<file path="src/rtl/ps_guard_pkg.sv">
// ps_guard_pkg: shared types for the PacketStream packet guard.
//   ps_guard_state_t : guard FSM state encoding (IDLE, BUSY, DROP)
package ps_guard_pkg;

  typedef enum logic [1:0] {
    IDLE = 2'd0,
    BUSY = 2'd1,
    DROP = 2'd2
  } ps_guard_state_t;

endpackage

</file>
<file path="src/rtl/ps_guard_if.sv">
// ps_guard_if: PacketStream word handshake (data, valid, end-of-packet, ready).
//   master : drives dat/val/eop, receives rdy
//   slave  : receives dat/val/eop, drives rdy
interface ps_guard_if #(
  parameter int WIDTH = 8
);
  logic [WIDTH-1:0] dat;
  logic             val;
  logic             eop;
  logic             rdy;

  modport master (output dat, output val, output eop, input rdy);
  modport slave  (input dat, input val, input eop, output rdy);
endinterface

</file>
<file path="src/rtl/ps_sat_counter.sv">
// ps_sat_counter: up-counter that holds at all-ones.
//   reset in  async active-high reset (count -> 0)
//   clk   in  clock
//   clr   in  restart count; with inc the count restarts at 1, otherwise at 0
//   inc   in  count one event
//   cnt   out current count
module ps_sat_counter #(
  parameter int WIDTH = 16
) (
  input  logic             reset,
  input  logic             clk,
  input  logic             clr,
  input  logic             inc,
  output logic [WIDTH-1:0] cnt
);

  logic [WIDTH-1:0] r_cnt;
  logic             w_sat;

  assign w_sat = &r_cnt;
  assign cnt   = r_cnt;

  always_ff @(posedge clk or posedge reset) begin
    if (reset) begin
      r_cnt <= '0;
    end else if (clr) begin
      r_cnt <= inc ? WIDTH'(1) : '0;
    end else if (inc && !w_sat) begin
      r_cnt <= r_cnt + WIDTH'(1);
    end
  end

endmodule

</file>
<file path="src/rtl/ps_guard.sv">
// ps_guard: PacketStream packet guard. Closes the outbound packet early on an
// abort or when the runtime maximum length is reached, then discards the rest
// of the inbound packet up to its EOP. A one-word holding buffer lets the last
// forwarded word carry a forced EOP.
//   reset     in   async active-high reset
//   clk       in   clock
//   abort     in   abort request for the packet currently in the buffer
//   max_len   in   max words per packet, 0 = unlimited
//   i_ps      slave   inbound stream (dat/val/eop in, rdy out)
//   o_ps      master  outbound stream (dat/val/eop out, rdy in)
//   o_err     out  truncated-packet flag, qualifies o_ps.eop (only with PS_GUARD_ERR_EN)
//   dropping  out  high while discarding the remainder of a truncated packet
//   trunc_cnt out  saturating count of truncated packets
// Build option: define PS_GUARD_ERR_EN to add the o_err port.
//
// state | meaning
// IDLE  | no word buffered, waiting for the first word of a packet
// BUSY  | one word buffered, forwarding the packet
// DROP  | packet truncated, discarding inbound words up to the EOP
module ps_guard
  import ps_guard_pkg::*;
#(
  parameter int WIDTH     = 8,
  parameter int LEN_WIDTH = 16,
  parameter int CNT_WIDTH = 16
) (
  input  logic                 reset,
  input  logic                 clk,
  input  logic                 abort,
  input  logic [LEN_WIDTH-1:0] max_len,
  ps_guard_if.slave            i_ps,
  ps_guard_if.master           o_ps,
`ifdef PS_GUARD_ERR_EN
  output logic                 o_err,
`endif
  output logic                 dropping,
  output logic [CNT_WIDTH-1:0] trunc_cnt
);

  ps_guard_state_t      r_state;
  logic [WIDTH-1:0]     r_buf_dat;
  logic                 r_buf_eop;
  logic                 r_abort_hold;
  logic [LEN_WIDTH-1:0] w_len_cnt;

  logic w_busy, w_lim_hit, w_close;
  logic w_o_val, w_o_eop, w_xfer;
  logic w_start, w_cont, w_load, w_trunc;

  assign w_busy    = (r_state == BUSY);
  // A buffered EOP is a natural end, never a limit hit.
  assign w_lim_hit = (max_len != '0) && (w_len_cnt >= max_len) && !r_buf_eop;
  assign w_close   = abort | r_abort_hold | w_lim_hit;

  // A non-EOP word only leaves when its successor is presented, so the
  // buffer always knows whether it holds the last word of the packet.
  assign w_o_val = w_busy & (i_ps.val | r_buf_eop | w_close);
  assign w_o_eop = w_busy & (r_buf_eop | w_close);
  assign w_xfer  = w_o_val & o_ps.rdy;

  assign w_start = ((r_state == IDLE) & i_ps.val) | (w_xfer & r_buf_eop & i_ps.val);
  assign w_cont  = w_xfer & ~w_o_eop;
  assign w_load  = w_start | w_cont;
  assign w_trunc = w_xfer & w_close & ~r_buf_eop;

  assign o_ps.dat  = r_buf_dat;
  assign o_ps.val  = w_o_val;
  assign o_ps.eop  = w_o_eop;
  assign i_ps.rdy  = w_busy ? o_ps.rdy : 1'b1;
  assign dropping  = (r_state == DROP);
`ifdef PS_GUARD_ERR_EN
  assign o_err     = w_busy & w_close & ~r_buf_eop;
`endif

  always_ff @(posedge clk or posedge reset) begin
    if (reset) begin
      r_state      <= IDLE;
      r_buf_dat    <= '0;
      r_buf_eop    <= 1'b0;
      r_abort_hold <= 1'b0;
    end else begin
      if (w_load) begin
        r_buf_dat <= i_ps.dat;
        r_buf_eop <= i_ps.eop;
      end
      case (r_state)
        IDLE: begin
          r_abort_hold <= 1'b0;
          if (i_ps.val) r_state <= BUSY;
        end
        BUSY: begin
          if (w_xfer) begin
            r_abort_hold <= 1'b0;
            if (w_trunc) begin
              // The word accepted alongside the truncating transfer is discarded.
              r_state <= (i_ps.val && i_ps.eop) ? IDLE : DROP;
            end else if (r_buf_eop && !i_ps.val) begin
              r_state <= IDLE;
            end
          end else if (abort) begin
            r_abort_hold <= 1'b1;
          end
        end
        DROP: begin
          r_abort_hold <= 1'b0;
          if (i_ps.val && i_ps.eop) r_state <= IDLE;
        end
        default: begin
          r_state      <= IDLE;
          r_abort_hold <= 1'b0;
        end
      endcase
    end
  end

  ps_sat_counter #(.WIDTH(LEN_WIDTH)) u_len_cnt (
    .reset (reset),
    .clk   (clk),
    .clr   (w_start),
    .inc   (w_load),
    .cnt   (w_len_cnt)
  );

  ps_sat_counter #(.WIDTH(CNT_WIDTH)) u_trunc_cnt (
    .reset (reset),
    .clk   (clk),
    .clr   (1'b0),
    .inc   (w_trunc),
    .cnt   (trunc_cnt)
  );

endmodule
</file>
<file path="src/flat_wrapper.sv">
// flat-port wrapper written by rule: the top's interface ports become plain ports
module ps_guard_flat import ps_guard_pkg::*;
#(
  parameter int WIDTH     = 8,
  parameter int LEN_WIDTH = 16,
  parameter int CNT_WIDTH = 16
)
  (reset, clk, abort, max_len, dropping, trunc_cnt, i_ps_dat, i_ps_val, i_ps_eop, i_ps_rdy, o_ps_dat, o_ps_val, o_ps_eop, o_ps_rdy);
  ps_guard_if #(.WIDTH(WIDTH)) i_ps_i ();
  ps_guard_if #(.WIDTH(WIDTH)) o_ps_i ();
  input  logic reset;
  input  logic clk;
  input  logic abort;
  input  logic [LEN_WIDTH-1:0] max_len;
  output logic dropping;
  output logic [CNT_WIDTH-1:0] trunc_cnt;
  input wire logic [$bits(i_ps_i.dat)-1:0] i_ps_dat;
  input wire logic [$bits(i_ps_i.val)-1:0] i_ps_val;
  input wire logic [$bits(i_ps_i.eop)-1:0] i_ps_eop;
  output wire logic [$bits(i_ps_i.rdy)-1:0] i_ps_rdy;
  output wire logic [$bits(o_ps_i.dat)-1:0] o_ps_dat;
  output wire logic [$bits(o_ps_i.val)-1:0] o_ps_val;
  output wire logic [$bits(o_ps_i.eop)-1:0] o_ps_eop;
  input wire logic [$bits(o_ps_i.rdy)-1:0] o_ps_rdy;
  assign i_ps_i.dat = i_ps_dat;
  assign i_ps_i.val = i_ps_val;
  assign i_ps_i.eop = i_ps_eop;
  assign i_ps_rdy = i_ps_i.rdy;
  assign o_ps_dat = o_ps_i.dat;
  assign o_ps_val = o_ps_i.val;
  assign o_ps_eop = o_ps_i.eop;
  assign o_ps_i.rdy = o_ps_rdy;
  ps_guard #(.WIDTH(WIDTH), .LEN_WIDTH(LEN_WIDTH), .CNT_WIDTH(CNT_WIDTH)) u_core (.reset(reset), .clk(clk), .abort(abort), .max_len(max_len), .i_ps(i_ps_i), .o_ps(o_ps_i), .dropping(dropping), .trunc_cnt(trunc_cnt));
endmodule
</file>
<file path="config.mk">
export PLATFORM = ihp-sg13g2
export DESIGN_NAME = ps_guard_flat
export DESIGN_NICKNAME = d
export VERILOG_FILES = /design/src/rtl/ps_guard_pkg.sv /design/src/rtl/ps_guard_if.sv /design/src/rtl/ps_sat_counter.sv /design/src/rtl/ps_guard.sv /design/src/flat_wrapper.sv
export SDC_FILE = /design/constraint.sdc
export NUM_CORES = 1
export LEC_CHECK = 0
export ABC_CLOCK_PERIOD_IN_PS = 4190
export BUFFER_PORTS_ARGS = -buffer_cell sg13g2_buf_2
export CORE_UTILIZATION = 39
export DETAILED_ROUTE_END_ITERATION = 6
export PLACE_DENSITY = 0.58
export SYNTH_ARGS = -nofsm -noshare
export SYNTH_HDL_FRONTEND = slang
export SYNTH_SLANG_ARGS = --single-unit
</file>
<file path="constraint.sdc">
create_clock -name clk -period 4.19 [get_ports clk]
set_input_delay 0.419 -clock clk [delete_from_list [all_inputs] [get_ports clk]]
set_output_delay 0.419 -clock clk [all_outputs]
set_load 0.005 [all_outputs]
</file>
==> results of run 1 <==
==> through the flow <==
step | cells | power, mW
after floorplan | 289 | 0.884
after detailed placement | 353 | 0.964
after global placement | 353 | 0.962
final | 366 | 1.13
after CTS | 366 | 1.14
after global routing | 366 | 1.19
==> cells by family (layout without fill, tap and decap cells) <==
family / Yosys count / count (layout) / share of synthesized area, %
buffers and inverters: 28 / 105 / 6.22
DFF: 44 / 44 / 45.4
muxes: 9 / 9 / 3.44
xor gates and xnor gates: 19 / 19 / 5.80
and+or+nand+nor: 146 / 146 / 30.2
AOI/OAI and AO/OA: 43 / 43 / 8.93
==> final cells by class <==
class / count / area, um^2
Sequential cell: 44 / 2160
Multi-Input combinational cell: 217 / 2300
Fill cell: 704 / 6280
Clock inverter: 4 / 21.8
Clock buffer: 9 / 131
Inverter: 15 / 83.5
Timing Repair Buffer: 77 / 662
==> where the power goes <==
group / total [mW] / switching [mW] / internal [mW]
sequential: 0.707 / 0.0384 / 0.668
clock: 0.178 / 0.0960 / 0.0818
combinational: 0.245 / 0.123 / 0.122
total: 1.13 / 0.257 / 0.873
==> worst paths after layout <==
| path | startpoint | end |
|---|---|---|
| worst max-delay path | u_core.u_len_cnt.cnt[10] | o_ps_val |
| worst min-delay path | u_core.r_state[1] | u_core.r_state[0] |
| worst max register to register | u_core.u_len_cnt.cnt[10] | u_core.u_trunc_cnt.cnt[8] |
| worst min register to register | u_core.r_state[1] | u_core.r_state[0] |
| max in group asynchronous | reset | u_core.u_len_cnt.cnt[10] |
| min in group asynchronous | reset | u_core.u_trunc_cnt.cnt[15] |
==> sequential cells by signal (all words and copies together) (netlist names) <==
name / cells
u_core.u_len_cnt.cnt: 16
u_core.u_trunc_cnt.cnt: 16
u_core.o_ps.dat: 8
u_core.r_state: 2
u_core.r_abort_hold: 1
u_core.r_buf_eop: 1
==> synthesized netlist by cell type, drive strengths merged <==
library cell	instances	area share, %
dfrbpq	44	45
o21ai	22	4.2
nand2	21	3.4
and2	19	3.6
nand3	19	3.6
xnor2	17	5.2
nand4	16	3.7
inv	15	1.8
nand2b	15	2.9
buf	13	4.5
nor2b	12	2.3
a21oi	11	2.1
nor2	10	1.6
mux2	9	3.4
or3	8	2.2
and4	6	1.8
nor4	6	1.4
or4	6	1.8
a22oi	4	0.91
a21o	3	0.80
a221oi	3	0.92
and3	3	0.80
nor3	2	0.53
or2	2	0.38
xor2	2	0.61
nand3b	1	0.27
==> metal layers <==
layer	track usage (%)	vias to the layer above
Metal5	0	-
Metal2	13.6	1022
Metal4	0.0436	4
Metal3	10.7	26
Metal1	-	1203
==> critical path, cell delays in order (launching register included) <==
cell and delay, ns:
dfrbpq_1 0.25, xnor2_1 0.12, nand3_1 0.12, a21o_1 0.14, and4_1 0.09, a221oi_1 0.34
nor2_1 0.13, a21oi_1 0.10, buf_2 0.09
==> flow_summary.yaml, run 1 <==
status:
  outcome: "complete, no violations"
drt:
  dr.pass1.iters: 4
  route.layer.metal2.wl_um: 4440
  top_layer_used: "Metal5"
  totalWireLength_um: 8840
  vias: 2255
  route.metal4.wl_um: 70
  wl_per_cell_um: 24.2
  vias_per_cell: 6.16
  detail_route.iter0.violations: 131
  wl_metal3_um: 4320
  postRouteAntennaNets: 0
  drc_errors: 0
synthesis:
  yosys_warnings: 1
  yosysSeqAreaShare_pct: 45.4
  syn_nets: 319
  synth.avg_cell_area_um2: 16.4
  yosysUniqueCellTypes: 34
  ys_seq_elements: 44
  syn_inst: 289
  netlist_area_um2: 4750
power_and_ir_drop:
  pwr_density_cell_nw_per_um2: 211
  leakage_nw: 415
  ir_drop_v: 0.00315
timing:
  hold_viol: 0
  finalSetupViolCount: 0
  relSlewSlack_pct: 84.5
  skew_ns: 0.00515
  fin_crit_sh_pct: 48.4
  fin_crit_ns: 2.03
  drv_fanout: 0
  setup_slack_ns: 2.16
  slew_violations: 0
  hold_slack_ns: 0.282
  fmax_mhz: 494
  tns_ns: 0
  worst_slew_pin_slew_ns: 0.389
  rsz0062_at_grt: "no"
placed_design:
  portBuffers: 57
  hpwlAfterDp_um: 6960
  post-place-ws_ns: 1.90
  dpl_cell_area_um2: 5200
  place.gp.congestion: 0.501
cells_and_area:
  nets: 394
  fin_util_pct: 46.0
  final_cell_mix: "buf_2 (57), dfrbpq_1 (44), o21ai_1 (22)"
  diodes: 0
  finalInstanceArea_um2: 5350
  syn2layout_area_growth_pct: 12.7
  final_common_cell: "buf_2"
  drive_gt1_share_pct: 19.7
global_route:
  antenna_found_initial: 0
  grt_pass1_wl_um: 14700
  grt_max_degree: 9
  grt-ovfl-total: 0
  grt_pass1_vias: 2433
  track_usage_pct: 6.02
worst_setup_path:
  end_kind: "output pin"
  r2r_cells: 10
  cp_data_arrival_time_ns: 1.61
  critPathKind: "register to output pin"
  path_max_fanout: 6
  start_kind: "register"
  crit_required_ns: 3.77
  regToRegSetupSlack_ns: 2.17
die:
  start_util_pct: 40.8
  fp.dieW_um: 145
  core_area_um2: 11600
  row_count: 28
  die-height_um: 145
  nWellTaps: 0
  dieArea_um2: 21100
  num_io_pins: 58
hold_path:
  worstHoldPathCells: 1
  hold_path_class: "register to register"
clocking:
  clockBufferDepth: 2
  cts.clk_slew.worst_paths_ns: 0.05
  cts_resized: 0
  cts_made_buffers: 9
  postCtsHoldBufs: 0
  clock-root-buffer: "buf_4"
  clkLatencyLatePin_ns: 0.23
  cts_tree: "done"
  htree_levels: 3
  clock_sinks: 44
  post-cts-setup-buffers: 0
flow_run:
  cap_violations: 0
No activity file was read; power rests on OpenSTA's default activity.
==> run 2, diff against run 1 <==
--- a/config.mk
+++ b/config.mk
@@ -5,11 +5,11 @@
 export SDC_FILE = /design/constraint.sdc
 export NUM_CORES = 1
 export LEC_CHECK = 0
-export ABC_CLOCK_PERIOD_IN_PS = 4190
+export ABC_CLOCK_PERIOD_IN_PS = 1700
 export BUFFER_PORTS_ARGS = -buffer_cell sg13g2_buf_2
 export CORE_UTILIZATION = 39
 export DETAILED_ROUTE_END_ITERATION = 6
-export PLACE_DENSITY = 0.58
+export PLACE_DENSITY = 0.6
 export SYNTH_ARGS = -nofsm -noshare
 export SYNTH_HDL_FRONTEND = slang
 export SYNTH_SLANG_ARGS = --single-unit
==> constraint.sdc (replaced) <==
create_clock -name clk -period 1.7 [get_ports clk]
set_input_delay 0.17 -clock clk [delete_from_list [all_inputs] [get_ports clk]]
set_output_delay 0.17 -clock clk [all_outputs]
set_load 0.005 [all_outputs]
==> run 2 against run 1 <==
Via count rose by 1.8%; register-to-register slack got worse by 2.1 ns; clock-buffer cell count did not move; non-clock buffer count rose by 14; largest cell class unchanged; flip-flop and latch count did not move; clock skew rose by 0.0014 ns; combinational power rose to 2.7 times the previous value; routed wire length rose by 0.26%; critical endpoint unchanged; die area did not move; critical path type unchanged; first-iteration DRC count fell by 19%; final area rose by 3.1%; core utilization rose by 1.4 points.
==> flow_summary.yaml, run 2 (synthesis gave the netlist of run 1 again) <==
global_route:
  track_usage_pct: 5.78
  grt_pass1_wl_um: 14200
  grt-ovfl-total: 0
  grt_max_degree: 9
  antenna_found_initial: 0
  grt_pass1_vias: 2390
power_and_ir_drop:
  internal-power_mw: 2.20
  p_seq_share_pct: 61.6
  pwr_density_cell_nw_per_um2: 515
  netSwitchingFraction_pct: 22.7
  switching_power_mw: 0.645
  clkPwrFrac_pct: 15.3
  p_comb_share_pct: 23.2
  ir_drop_v: 0.0102
  leakage_nw: 401
drt:
  totalWireLength_um: 8860
  vias_per_cell: 6.04
  wl_metal3_um: 4350
  detail_route.iter0.violations: 106
  top_layer_used: "Metal4"
  route.layer.metal2.wl_um: 4400
  postRouteAntennaNets: 0
  route.metal4.wl_um: 113
  drc_errors: 0
  dr.pass1.iters: 4
  wl_per_cell_um: 23.3
  vias: 2295
die:
  row_count: 28
  start_util_pct: 40.8
  core_area_um2: 11600
  die-height_um: 145
  nWellTaps: 0
  dieArea_um2: 21100
  fp.dieW_um: 145
  num_io_pins: 58
timing:
  finalSetupViolCount: 0
  hold_slack_ns: 0.0773
  skew_ns: 0.00651
  drv_fanout: 0
  worst_slew_pin_slew_ns: 0.250
  fin_crit_ns: 1.60
  fin_crit_sh_pct: 93.9
  hold_viol: 0
  slew_violations: 0
  fmax_mhz: 626
  rsz0062_at_grt: "yes"
  relSlewSlack_pct: 90.0
worst_setup_path:
  path_max_fanout: 4
  crit_family: "compound AO/OA/AOI/OAI gates"
  critPathKind: "register to output pin"
  slowest_stage: "dfrbpq_2"
  start_kind: "register"
  worst-path-buf-inv: 3
  cpMostUsedCell: "buf_2"
  end_kind: "output pin"
  crit_chain: "xnor2_1 -> nand3_1 -> a21o_1 -> and4_1 -> a221oi_1 -> buf_2 -> buf_8 -> nor2_1 -> a21oi_1 -> buf_2"
  critPathMaxStageDelay_ns: 0.21
  cp_data_arrival_time_ns: 1.43
  crit_required_ns: 1.53
cells_and_area:
  nets: 408
  finalInstanceArea_um2: 5520
  drive_gt1_share_pct: 23.4
  syn2layout_area_growth_pct: 16.2
  final_common_cell: "buf_2"
  fin_cells: 380
  final_cell_mix: "buf_2 (63), dfrbpq_1 (36), buf_1 (25)"
  diodes: 0
placed_design:
  hpwlAfterDp_um: 7020
  dp_cells: 359
  dpl_cell_area_um2: 5270
  portBuffers: 57
  place.gp.congestion: 0.508
hold_path:
  hold_path_class: "primary input to register"
clocking:
  clockBufferDepth: 2
  postCtsHoldBufs: 0
  clock-root-buffer: "buf_4"
  cts.clk_slew.worst_paths_ns: 0.05
  cts_made_buffers: 9
  cts_tree: "done"
  htree_levels: 3
  clkLatencyLatePin_ns: 0.23
  clock_sinks: 44
status:
  outcome: "complete, no violations"
flow_run:
  cap_violations: 0
## run 2: cell count changes in the layout (fill, tap and decap cells not counted)
| cell | change |
|---|---|
| dfrbpq_1 | -8 |
| buf_1 | +5 |
| dfrbpq_2 | +8 |
| buf_8 | +2 |
| buf_2 | +6 |
| buf_4 | +1 |
## run 2: worst register-to-register path, stage delays in order (launching register included)
cell and delay (ns):
dfrbpq_2 0.20, buf_1 0.08, o21ai_1 0.12, and2_1 0.12, and4_1 0.15, a221oi_1 0.07
buf_2 0.11, buf_1 0.13, o21ai_1 0.15, buf_4 0.16, mux2_1 0.17
## run 2: path summary, 6_finish.rpt
check	cells past startpoint	startpoint	endpoint	slack (ns)
max in group asynchronous	4	reset	u_core.u_len_cnt.cnt[5]	0.97
min in group asynchronous	2	reset	u_core.u_trunc_cnt.cnt[0]	0.26
worst max-delay path	10	u_core.u_len_cnt.cnt[10]	o_ps_val	0.10
worst min register to register	1	u_core.r_state[1]	u_core.r_state[0]	0.27
worst min-delay path	2	o_ps_rdy	u_core.r_abort_hold	0.08
worst max register to register	10	u_core.u_len_cnt.cnt[11]	u_core.o_ps.dat[7]	0.12
## run 2: through the flow
| step | setup WS (ns) | total power, mW | TNS (ns) | utilization [%] |
|---|---|---|---|---|
| finish | 0.103 | 2.84 | 0 | 47.5 |
| global route | -0.00478 | 2.98 | -0.00478 | 47.5 |
| CTS | 0.0108 | 2.85 | 0 | 46.9 |
| detailed placement | 0.0919 | 2.41 | 0 | 45.3 |
| global placement | 0.0972 | 2.40 | 0 | 45.3 |
| floorplan | 0.354 | 2.18 | 0 | - |
## run 2: per-layer routing
metal | global-route usage, % | up-vias
Metal1 | - | 1233
Metal3 | 10.1 | 28
Metal5 | 0 | -
Metal4 | 0.109 | 0
Metal2 | 13.3 | 1034
## run 2: cell type report
type                       count  area (um^2)
clock buffer                   9          131
inverter                      15         83.5
multi-input combinational    217         2300
fill                         733         6110
sequential                    44         2170
timing repair buffer          91          815
clock inverter                 4         21.8
## run 2: timing repair
action                                  in CTS  in global routing
endpoints found under the setup margin       2                 18
gates resized for setup                      5                  8
hold endpoints to repair                     0                  0
setup buffers                                2                  6
pin swaps                                    1                  5
## run 2: power by group through the flow
stage          clock network [mW]  logic, mW  registers (mW)
6_report                    0.434      0.659            1.75
4_1_cts                     0.449      0.648            1.75
2_1_floorplan                   0      0.436            1.74
3_3_place_gp                    0      0.632            1.76
3_5_place_dp                    0      0.648            1.76
5_1_grt                     0.485      0.723            1.77
==> run 3, diff against run 2 <==
--- a/config.mk
+++ b/config.mk
@@ -7,9 +7,12 @@
 export LEC_CHECK = 0
 export ABC_CLOCK_PERIOD_IN_PS = 1700
 export BUFFER_PORTS_ARGS = -buffer_cell sg13g2_buf_2
+export CELL_PAD_IN_SITES_DETAIL_PLACEMENT = 1
+export CELL_PAD_IN_SITES_GLOBAL_PLACEMENT = 1
 export CORE_UTILIZATION = 39
 export DETAILED_ROUTE_END_ITERATION = 6
-export PLACE_DENSITY = 0.6
+export PLACE_DENSITY = 0.74
+export SLEW_MARGIN = 0
 export SYNTH_ARGS = -nofsm -noshare
 export SYNTH_HDL_FRONTEND = slang
 export SYNTH_SLANG_ARGS = --single-unit
==> run 3 against run 2 <==
Worst hold slack worse by 0.0041 ns; via count grew 0.83%; die area did not move; critical path depth unchanged; first-iteration DRC count is 41% higher; largest cell class unchanged; critical path type unchanged; worst setup slack lost 0.017 ns; non-clock buffer count stayed put; power is 2.3% higher; largest power group unchanged; clock-buffer cell count unchanged; final area up 1.7%.
==> flow_summary.yaml, run 3 (synthesis gave the netlist of run 1 again) <==
timing:
  rsz0062_at_grt: "yes"
  skew_ns: 0.00485
  slew_violations: 0
  worst_slew_pin_slew_ns: 0.243
  drv_fanout: 0
  fmax_mhz: 619
  finalSetupViolCount: 0
  fin_crit_sh_pct: 95.0
  setup_slack_ns: 0.0858
  hold_slack_ns: 0.0733
  hold_viol: 0
  tns_ns: 0
  fin_crit_ns: 1.61
  relSlewSlack_pct: 90.3
global_route:
  grt_max_degree: 9
  track_usage_pct: 6.49
  grt_pass1_vias: 2471
  grt-ovfl-total: 0
  grt_pass1_wl_um: 16000
  antenna_found_initial: 0
placed_design:
  post-place-ws_ns: 0.0699
  dpl_cell_area_um2: 5280
  hpwlAfterDp_um: 7710
  dp_cells: 360
  portBuffers: 57
  place.gp.congestion: 0.514
hold_path:
  hp-start: "o_ps_rdy"
  worstHoldPathCells: 2
  hold_end: "u_core.r_abort_hold"
  hold_path_class: "primary input to register"
clocking:
  clkLatencyLatePin_ns: 0.23
  htree_levels: 3
  cts_tree: "done"
  clock-root-buffer: "buf_4"
  cts.clk_slew.worst_paths_ns: 0.05
  clock_sinks: 44
  cts_made_buffers: 9
  postCtsHoldBufs: 0
  clockBufferDepth: 2
worst_setup_path:
  worst_r2r_endpoint: "u_core.o_ps.dat[6]"
  end_kind: "output pin"
  crit_chain: "xor2_1 -> nor3_2 -> a22oi_1 -> and4_1 -> a221oi_1 -> buf_8 -> buf_16 -> nor2_2 -> a21oi_2 -> buf_2"
  crit_start: "u_core.u_len_cnt.cnt[15]"
  critPathMaxStageDelay_ns: 0.21
  cp_data_arrival_time_ns: 1.44
  reg2reg_from: "u_core.u_len_cnt.cnt[14]"
  crit_family: "compound AO/OA/AOI/OAI gates"
  start_kind: "register"
  worst-path-buf-inv: 3
  regToRegSetupSlack_ns: 0.09
  critPathKind: "register to output pin"
  r2r_cells: 11
  path_max_fanout: 5
  slowest_stage: "dfrbpq_2"
  crit_required_ns: 1.53
drt:
  vias: 2314
  vias_per_cell: 6.09
  drc_errors: 0
  wl_metal3_um: 4630
  postRouteAntennaNets: 0
  dr.pass1.iters: 4
  detail_route.iter0.violations: 149
  route.layer.metal2.wl_um: 5220
  route.metal4.wl_um: 119
  totalWireLength_um: 9970
  wl_per_cell_um: 26.2
cells_and_area:
  nets: 408
  final_common_cell: "buf_2"
  final_cell_mix: "buf_2 (60), dfrbpq_1 (32), buf_1 (23)"
  fin_util_pct: 48.3
  syn2layout_area_growth_pct: 18.2
  drive_gt1_share_pct: 26.3
  fin_cells: 380
  finalInstanceArea_um2: 5620
  diodes: 0
die:
  num_io_pins: 58
  fp.dieW_um: 145
  nWellTaps: 0
  die-height_um: 145
  start_util_pct: 40.8
  dieArea_um2: 21100
  core_area_um2: 11600
  row_count: 28
status:
  outcome: "complete, no violations"
power_and_ir_drop:
  power_mw: 2.91
  ir_drop_v: 0.00541
  pwr_density_cell_nw_per_um2: 518
  leakage_nw: 368
flow_run:
  cap_violations: 0
-- run 3: cell count changes in the layout (fill, tap and decap cells not counted), moves of 2 or more --
cell,change
buf_4,+4
dfrbpq_1,-4
dfrbpq_2,+4
buf_2,-3
buf_1,-2
nor2_1,-2
nor2_2,+2
-- run 3: timing repair --
item                                    in CTS  in global routing
resized for setup                            8                 23
pin swaps                                    2                  7
endpoints found under the setup margin       2                 33
setup buffers                                3                  4
-- run 3: worst max path at each step --
stage                         end  slack, ns  cells past startpoint
2_1_floorplan            o_ps_val       0.35                     10
4_1_cts                  o_ps_val      0.009                      9
5_1_grt                  o_ps_val      -0.05                     10
3_3_place_gp   u_core.o_ps.dat[0]       0.10                     10
6_report                 o_ps_val       0.09                     10
3_5_place_dp   u_core.o_ps.dat[6]       0.07                     10
-- run 3: routing by layer --
| layer | up-vias | track usage [%] | share of wire [%] |
|---|---|---|---|
| Metal3 | 27 | 10.6 | 46 |
| Metal2 | 1053 | 16.0 | 52 |
| Metal5 | - | 0 | 0 |
| Metal1 | 1234 | - | - |
| Metal4 | 0 | 0 | 1.2 |
-- run 3: layout make-up --
class | instances | area (um^2)
timing repair buffer | 91 | 876
fill | 820 | 6020
clock inverter | 4 | 21.8
sequential | 44 | 2180
inverter | 15 | 83.5
clock buffer | 9 | 131
multi-input combinational | 217 | 2330
-- run 3: where the power goes --
part           internal (mW)  total (mW)  switching, mW
combinational          0.381       0.712          0.331
sequential              1.65        1.76          0.105
clock                  0.202       0.439          0.237
-- run 3: worst reg2reg max path, stage delays in order, from the launching register on --
cell and delay (ns):
dfrbpq_2 0.20, buf_2 0.10, nand3b_1 0.05, nand3_1 0.08, a22oi_1 0.12, and4_1 0.17
a221oi_1 0.09, buf_8 0.11, buf_2 0.10, o21ai_1 0.14, buf_4 0.17, mux2_1 0.17
